==> src/rtl/gradient_tx_packer.sv <==
// gradient_tx_packer
// Packs a stream of float gradients into wide lines of DATALINE_SIZE lanes.
// A line closes when its last lane is written or when a batch ends.
// Each closed line carries a per-byte TKEEP mask, and TLAST marks the final line of a batch.
// There are two line stages. The assembly line gathers lanes and can hold one
// closed line while it waits. The output register presents lines downstream.
// Optional feature: define GRADIENT_TX_ZERO_PAD_EN to drive unused lanes of a
// partial line to zero. Without it, those lanes carry stale data.
module gradient_tx_packer #(
  parameter int FLOAT_SIZE    = 32,
  parameter int DATALINE_SIZE = 16
) (
  input  logic                                clk,
  input  logic                                rst,
  input  logic [31:0]                         num_gradients,
  input  logic [FLOAT_SIZE-1:0]               batch_gradient_TDATA,
  input  logic                                batch_gradient_TVALID,
  output logic                                batch_gradient_TREADY,
  output logic [FLOAT_SIZE*DATALINE_SIZE-1:0] m_axis_tx_data_TDATA,
  output logic [FLOAT_SIZE*DATALINE_SIZE/8-1:0] m_axis_tx_data_TKEEP,
  output logic                                m_axis_tx_data_TVALID,
  output logic                                m_axis_tx_data_TLAST,
  input  logic                                m_axis_tx_data_TREADY
);

  localparam int LINE_W     = FLOAT_SIZE * DATALINE_SIZE;
  localparam int KEEP_W     = LINE_W / 8;
  localparam int LANE_BYTES = FLOAT_SIZE / 8;
  localparam int LANE_W     = $clog2(DATALINE_SIZE);
  localparam logic [LANE_W-1:0] LAST_LANE = LANE_W'(DATALINE_SIZE - 1);

  localparam logic [0:0] IDLE  = 1'b0;
  localparam logic [0:0] ACCUM = 1'b1;

  logic [0:0]        state;
  logic [31:0]       remaining;
  logic [LANE_W-1:0] lane_idx;
  logic              ready_en;

  logic [LINE_W-1:0] asm_data;
  logic [KEEP_W-1:0] asm_keep;
  logic              asm_last;
  logic              asm_closed;

  logic [LINE_W-1:0] out_data;
  logic [KEEP_W-1:0] out_keep;
  logic              out_last;
  logic              out_valid;

  logic              out_free;
  logic              grad_ready;
  logic              accept;
  logic [31:0]       batch_len;
  logic              is_last;
  logic              close_now;
  logic              move_pending;
  logic              direct;
  logic              park;
  logic [LINE_W-1:0] line_data;
  logic [KEEP_W-1:0] line_keep;

  // Handshake decisions and routing of a closing line
  always_comb begin
    out_free     = !out_valid || m_axis_tx_data_TREADY;
    grad_ready   = ready_en && (!asm_closed || out_free);
    accept       = batch_gradient_TVALID && grad_ready;
    batch_len    = (num_gradients == 32'd0) ? 32'd1 : num_gradients;
    is_last      = (state == IDLE) ? (batch_len == 32'd1) : (remaining == 32'd1);
    close_now    = accept && ((lane_idx == LAST_LANE) || is_last);
    move_pending = asm_closed && out_free;
    direct       = close_now && out_free && !asm_closed;
    park         = close_now && !direct;
  end

  // Assembly line with the incoming gradient merged into its lane
  always_comb begin
`ifdef GRADIENT_TX_ZERO_PAD_EN
    line_data = (lane_idx == '0) ? '0 : asm_data;
`else
    line_data = asm_data;
`endif
    line_data[int'(lane_idx) * FLOAT_SIZE +: FLOAT_SIZE] = batch_gradient_TDATA;
    line_keep = '0;
    for (int k = 0; k < DATALINE_SIZE; k++) begin
      line_keep[k * LANE_BYTES +: LANE_BYTES] =
        (k <= int'(lane_idx)) ? {LANE_BYTES{1'b1}} : {LANE_BYTES{1'b0}};
    end
  end

  // Batch tracking: open/close state, remaining count and lane position
  always_ff @(posedge clk or negedge rst) begin
    if (!rst) begin
      state     <= IDLE;
      remaining <= '0;
      lane_idx  <= '0;
      ready_en  <= 1'b0;
    end else begin
      ready_en <= 1'b1;
      if (accept) begin
        lane_idx <= close_now ? '0 : lane_idx + 1'b1;
        if (is_last) begin
          state     <= IDLE;
          remaining <= '0;
        end else begin
          state     <= ACCUM;
          remaining <= (state == IDLE) ? batch_len - 32'd1 : remaining - 32'd1;
        end
      end
    end
  end

  // Assembly storage. A closed line parks here if the output register is busy.
  always_ff @(posedge clk or negedge rst) begin
    if (!rst) begin
      asm_data   <= '0;
      asm_keep   <= '0;
      asm_last   <= 1'b0;
      asm_closed <= 1'b0;
    end else begin
      if (accept) asm_data <= line_data;
      if (park) begin
        asm_closed <= 1'b1;
        asm_keep   <= line_keep;
        asm_last   <= is_last;
      end else if (move_pending) begin
        asm_closed <= 1'b0;
      end
    end
  end

  // One-entry output register. It takes a parked line first, otherwise a directly closed line.
  always_ff @(posedge clk or negedge rst) begin
    if (!rst) begin
      out_data  <= '0;
      out_keep  <= '0;
      out_last  <= 1'b0;
      out_valid <= 1'b0;
    end else if (move_pending) begin
      out_data  <= asm_data;
      out_keep  <= asm_keep;
      out_last  <= asm_last;
      out_valid <= 1'b1;
    end else if (direct) begin
      out_data  <= line_data;
      out_keep  <= line_keep;
      out_last  <= is_last;
      out_valid <= 1'b1;
    end else if (m_axis_tx_data_TREADY) begin
      out_valid <= 1'b0;
    end
  end

  assign batch_gradient_TREADY = grad_ready;
  assign m_axis_tx_data_TDATA  = out_data;
  assign m_axis_tx_data_TKEEP  = out_keep;
  assign m_axis_tx_data_TLAST  = out_last;
  assign m_axis_tx_data_TVALID = out_valid;

endmodule

==> config.mk <==
export PLATFORM = asap7
export DESIGN_NAME = gradient_tx_packer
export DESIGN_NICKNAME = d
export VERILOG_FILES = /design/src/rtl/gradient_tx_packer.sv
export SDC_FILE = /design/constraint.sdc
export NUM_CORES = 2
export LEC_CHECK = 0
export BUFFER_PORTS_ARGS = -buffer_cell BUFx2_ASAP7_75t_R
export CORE_UTILIZATION = 60
export CORNER = TC
export DETAILED_ROUTE_END_ITERATION = 16
export GPL_TIMING_DRIVEN = 0
export HOLD_SLACK_MARGIN = 8.0
export PLACE_DENSITY = 0.89
export SETUP_SLACK_MARGIN = 10.0
export SLEW_MARGIN = 25
export SYNTH_ARGS = -nofsm -noshare
export SYNTH_HDL_FRONTEND = slang
export SYNTH_SLANG_ARGS = --single-unit
==> constraint.sdc <==
# times in ps, capacitances in fF
create_clock -name clk -period 450 [get_ports clk]
set_clock_uncertainty 20 [all_clocks]
set_input_delay 45 -clock clk [delete_from_list [all_inputs] [get_ports clk]]
set_output_delay 45 -clock clk [all_outputs]
set_load 2 [all_outputs]
# Yosys cells after proc, flatten, opt, wreduce, memory -nomap -nowiden
# Index checks and enable logic that the tools add are counted.
[totals]
reg_bits = 1194
inputBits = 68
out_inout_bits = 579
wordCells = 86
[op_classes]
add_sub_neg = 4
magnitude_cmp = 15
eq_ne = 3
shifts = 2
n_mux = 33
n_reduce_logical = 17
[op_table]
columns = ["op", "count"]
rows = [
  ["$mux W512", 2],
  ["$bwmux W512", 1],
  ["$shift A32 B33 Y512 const A", 1],
  ["$shiftx A32 B33 Y512", 1],
  ["$mux W64", 2],
  ["$mux W32", 3],
  ["$eq A32 B1 Y1 const B", 2],
  ["$mux W4", 16],
  ["$sub A32 B1 Y32 const B", 2],
  ["$neg A9 Y33", 1],
  ["$le A4 B4 Y1 const A", 8],
  ["$logic_not A32 Y1", 1],
  ["$le A3 B4 Y1 const A", 4],
  ["$mux W1", 9],
  ["$le A2 B4 Y1 const A", 2],
  ["$logic_and A1 B1 Y1", 7],
  ["$add A4 B1 Y4 const B", 1],
  ["$eq A4 B4 Y1 const B", 1],
  ["$le A1 B4 Y1 const A", 1],
  ["$reduce_bool A2 Y1", 2],
  ["$logic_not A1 Y1", 3],
  ["$logic_or A1 B1 Y1", 3],
  ["$reduce_bool A3 Y1", 1],
]

# Depth between registers and ports, before layout
[depth]
word_depth = 11
ltp_mapped = 12

# Least setup slack after synthesis
# No wires, ideal clock.
[synth_timing]
path_kind = "reg-to-reg"
startpoint = "register remaining[13]"
endpoint = "register out_data[476] (netlist: m_axis_tx_data_TDATA[476])"
t_arrival_ps = 366.3
required_time_ps = 401.5
path_slack_ps = 35.2
stages_incl_launch_ff = 12
cell_sequence = "DFFASRHQNx1 > AND4x2 > AND3x1 > BUFx3 > AND5x2 > OR4x1 > BUFx3 > NAND2x2 > BUFx4f > BUFx6f > BUFx6f > AOI22x1"
[synth_via]
elab_chain_len = 7
[synth_rtl]
columns = ["item", "line_no", "source"]
rows = [
  ["start, declared", "36", "logic [31:0] remaining;"],
  ["start signal, assigned", "106", "remaining <= (state == IDLE) ? batch_len - 32'd1 : remaining - 32'd1;"],
  ["$eq A32 B1 Y1", "68", "is_last = (state == IDLE) ? (batch_len == 32'd1) : (remaining == 32'd1);"],
  ["$mux W1", "68", ""],
  ["$logic_or A1 B1 Y1", "69", "close_now = accept && ((lane_idx == LAST_LANE) || is_last);"],
  ["$logic_and A1 B1 Y1", "69", ""],
  ["$logic_and A1 B1 Y1 (2 in a row)", "71", "direct = close_now && out_free && !asm_closed;"],
  ["$reduce_bool A2 Y1 (no line)", "--", ""],
  ["end signal, assigned", "139", "out_data <= asm_data;"],
  ["end signal, assigned", "144", "out_data <= line_data;"],
  ["end, declared", "45", "logic [LINE_W-1:0] out_data;"],
]
# Every way passes these cells.
# A chain may end at the register's enable or synchronous reset.

# Worst setup path in the final report
[layout_timing]
startpoint = "register lane_idx[0]"
endpoint = "register out_data[460] (netlist: m_axis_tx_data_TDATA[460])"
[layout_via]
elab_chain_len = 6
[layout_rtl]
columns = ["item", "line_no", "source"]
rows = [
  ["start, declared", "37", "logic [LANE_W-1:0] lane_idx;"],
  ["start signal, assigned", "100", "lane_idx <= close_now ? '0 : lane_idx + 1'b1;"],
  ["parallel branches: the longest is 6 deep, another holds $neg A9 Y33", "--", ""],
]
# Parallel ways; which one is timed is not known. The select of a mux whose other input is x is not followed.

==> results.md <==
* Status: completed
* Total grt overflow at 0
* Switching share of power at 36.8%
* Most frequent cells in the layout: BUFx2 (1,303), TIEHIx1 (1,099), DFFASRHQNx1 (1,098), NAND2x1 (630), INVx1 (573)
* Post-synth top area share at 51.6%
* Clk pin slew, worst setup/hold paths at 21 ps
* Syn_area_per_cell at 0.153 um^2
* Fin. max-slew vios at 0
* Register bit total from synthesis at 1,098
* Routed wl M4 at 5350 um
* Combinational Power Share at 42.9%
* CP Class: reg2reg
* Worst slew margin at 33.4%
* Core area at 1330 um^2
* Final hold vios at 0
* Worst setup EP type: flop
* M2 WL at 6070 um
* P_int at 8.44 mW
* Synth warnings at 1
* Fin area at 961 um^2
* H-tree levels at 2
* P_leak at 731 nW
* Netlist cell types at 39
* P&R area growth vs syn at 19.2%
* Clk Latency, worst-skew pair at 117 ps
* Unrepaired setup endpoints after global routing: true
* Die area at 1490 um^2
* Fill cells at 5,962
* Global Route Usage Sum at 19.4%
* CTS sink count at 1,098
* Max FO, Critical Path at 10
* Hold Crit Class: in2reg
* # port buffers at 621
* Max Clk Rate at 2230 MHz
* Sequential area share after synthesis at 51.6%
* Area contributors post-synth: DFFASRHQNx1 (52%), AOI22x1 (9.4%), OA211x2 (7.7%), NAND2x1 (6.8%), AO21x1 (4.9%)
* Placed Instance Area at 916 um^2
* Post-Syn Instances at 5,275
* Largest net degree at the start of global routing at 84
* Seq pwr share at 42.0%
* Commonest non-fill, non-tap cell in the layout: BUFx2
* GPL Wtd Cong at 0.651
* Async set-reset flop share out of synthesis at 100%
* Via count at 63,779
* Final Critical Period at 448 ps
* DP Wirelength at 17,600 um
* Synthesized area at 806 um^2
* Top FF cell, synth: DFFASRHQNx1
* Clock Tree Buf Depth at 3
* Share of cells above drive strength 1 at 31.7%
* Initial drt markers at 2,628
* Max-Cap Viols at 0
* Inserted Diodes at 0
* Vias in the first global route at 55,106
* Highest Signal Layer: M7
* Wire per inst at 3.24 um
* Dominant cell type by area after synthesis: DFFASRHQNx1
* Clk pwr share at 15.1%
* Setup violators final at 0
* First-pass GRT wire length at 34,900 um
* CTS Root Cell: BUFx8
* Routed vias/inst at 8.29
* Row count at 135
* Initial Util at 60.4%
* Die Ht at 38.7 um
* PwrDens at 13,900 nW/um^2
* Post-Route WL at 25,000 um
* Fin nets at 7,380
* Final Cycle Share at 99.4%
* Worst setup SP type: flop
* Hold WS at 14.8 ps
* Final Util at 72.0%
* Die width at 38.7 um
* NetSw at 4.91 mW
* WP data required at 521 ps
* VDD IR-drop max at 0.00631 V
* I/O Pins at 647
* Antenna violation net count after detailed routing at 0
* DRC violations left at 0
* Worst-margin pin slew at 213 ps
* DR WL M3 at 11,900 um
* CTS tree: built
* CTS buffer count at 56
* Crit path DAT at 518 ps
* First-pass iteration count of the detailed router at 6
[routing by layer]
layer  up-vias  global-route usage [%]
M3        7828                    38.5
M7           -                   0.342
M5          78                    6.93
M6          16                   0.289
M1       20718                       -
M4        1047                    10.3
M2       34092                    40.2
[flip-flops by register name, summed over array words and instances, names as in the netlist]
register and cells:
asm_closed 1, asm_last 1, ready_en 1, m_axis_tx_data_TKEEP 16
m_axis_tx_data_TVALID 1, remaining 32, m_axis_tx_data_TDATA 512, lane_idx 4
asm_keep 16, state 1, asm_data 512, m_axis_tx_data_TLAST 1
[cells by family after synthesis]
family	share of synthesized area (%)
AOI/OAI and AO/OA	24.8
and+or+nand+nor	14.2
buffers and inverters	8.83
DFF	51.6
xor gates and xnor gates	0.438
adders and majority gates	0.0163
other	0.00543
[repair_timing]
action,4_1_cts,5_1_grt
hold endpoints to repair,595,1
pin swaps,2,3
endpoints found under the setup margin,526,468
setup buffers,20,9
hold buffers,208,1
cloned,5,3
[synth_stat cells, types with 5 or more instances]
cell         number
INVx1           573
AND3x1           53
XNOR2x2          17
AOI21x1          31
BUFx12f          11
OA21x2          125
NAND2x1         630
OR3x1            28
OAI21x1           9
NOR2x1          438
AOI221x1          6
BUFx6f            6
NOR3x1            5
AO21x1          452
BUFx3            44
AOI22x1         520
AO221x1          15
OR4x1            17
OA211x2         531
DFFASRHQNx1    1098
AND2x2           60
XOR2x2            5
BUFx2           526
OR2x2            11
OR5x1             6
OAI22x1           6
AND4x1           27
AND5x1            9
[worst paths after layout]
| check | from | to | slack [ps] | depth (start not counted) |
|---|---|---|---|---|
| setup / recovery | lane_idx[0] | m_axis_tx_data_TDATA[460] | 2 | 8 |
| hold / removal | batch_gradient_TDATA[23] | asm_data[503] | 15 | 4 |
| setup reg to reg | lane_idx[0] | m_axis_tx_data_TDATA[460] | 2 | 8 |
| hold reg to reg | asm_keep[59] | asm_keep[59] | 36 | 1 |
| max in group asynchronous | rst | m_axis_tx_data_TDATA[374] | 135 | 9 |
| min in group asynchronous | rst | m_axis_tx_data_TDATA[75] | 15 | 7 |
[stage by stage]
| stage | TNS [ps] | worst slack (ps) | std cells | power (mW) |
|---|---|---|---|---|
| after floorplan | 0 | 35.2 | 6373 | 9.70 |
| after global placement | -1726160 | -1678 | 7332 | 11.3 |
| after detailed placement | -9923 | -36.5 | 7347 | 11.2 |
| after CTS | 0 | 10.1 | 7683 | 13.2 |
| after global routing | 0 | 1.37 | 7696 | 13.6 |
| final | 0 | 2.50 | 7696 | 13.4 |
[worst max-delay path, stage by stage, from the launching register on]
cell and delay, ps:
DFFASRHQNx1 72, AND2x2 43, NAND2x1 49, BUFx2 46, AND2x2 60, BUFx3 53
NAND2x1 14, OA211x2 40, AOI22x1 16
[power by group through the flow]
stage               clock network (mW)  registers, mW  logic (mW)
finish                            2.02           5.60        5.73
global route                      2.07           5.64        5.91
global placement                     0           5.80        5.46
floorplan                            0           5.48        4.22
detailed placement                   0           5.65        5.56
CTS                               2.00           5.58        5.64
[area by class of cell]
| cell class | instances | area, um^2 | share of cell area [%] |
|---|---|---|---|
| plain buffers | 587 | 47.8 | 4.98 |
| tie cells | 1099 | 48.1 | 5.00 |
| flip-flops and latches | 1098 | 416 | 43.3 |
| inverters | 573 | 25.1 | 2.61 |
| well taps | 338 | 9.86 | 1.03 |
| repair buffers | 882 | 71.9 | 7.48 |
| clock buffers | 77 | 20.4 | 2.12 |
| multi-input cells | 3015 | 319 | 33.2 |
| clock inverters | 27 | 2.67 | 0.278 |
(Power assumes the default switching activity.)
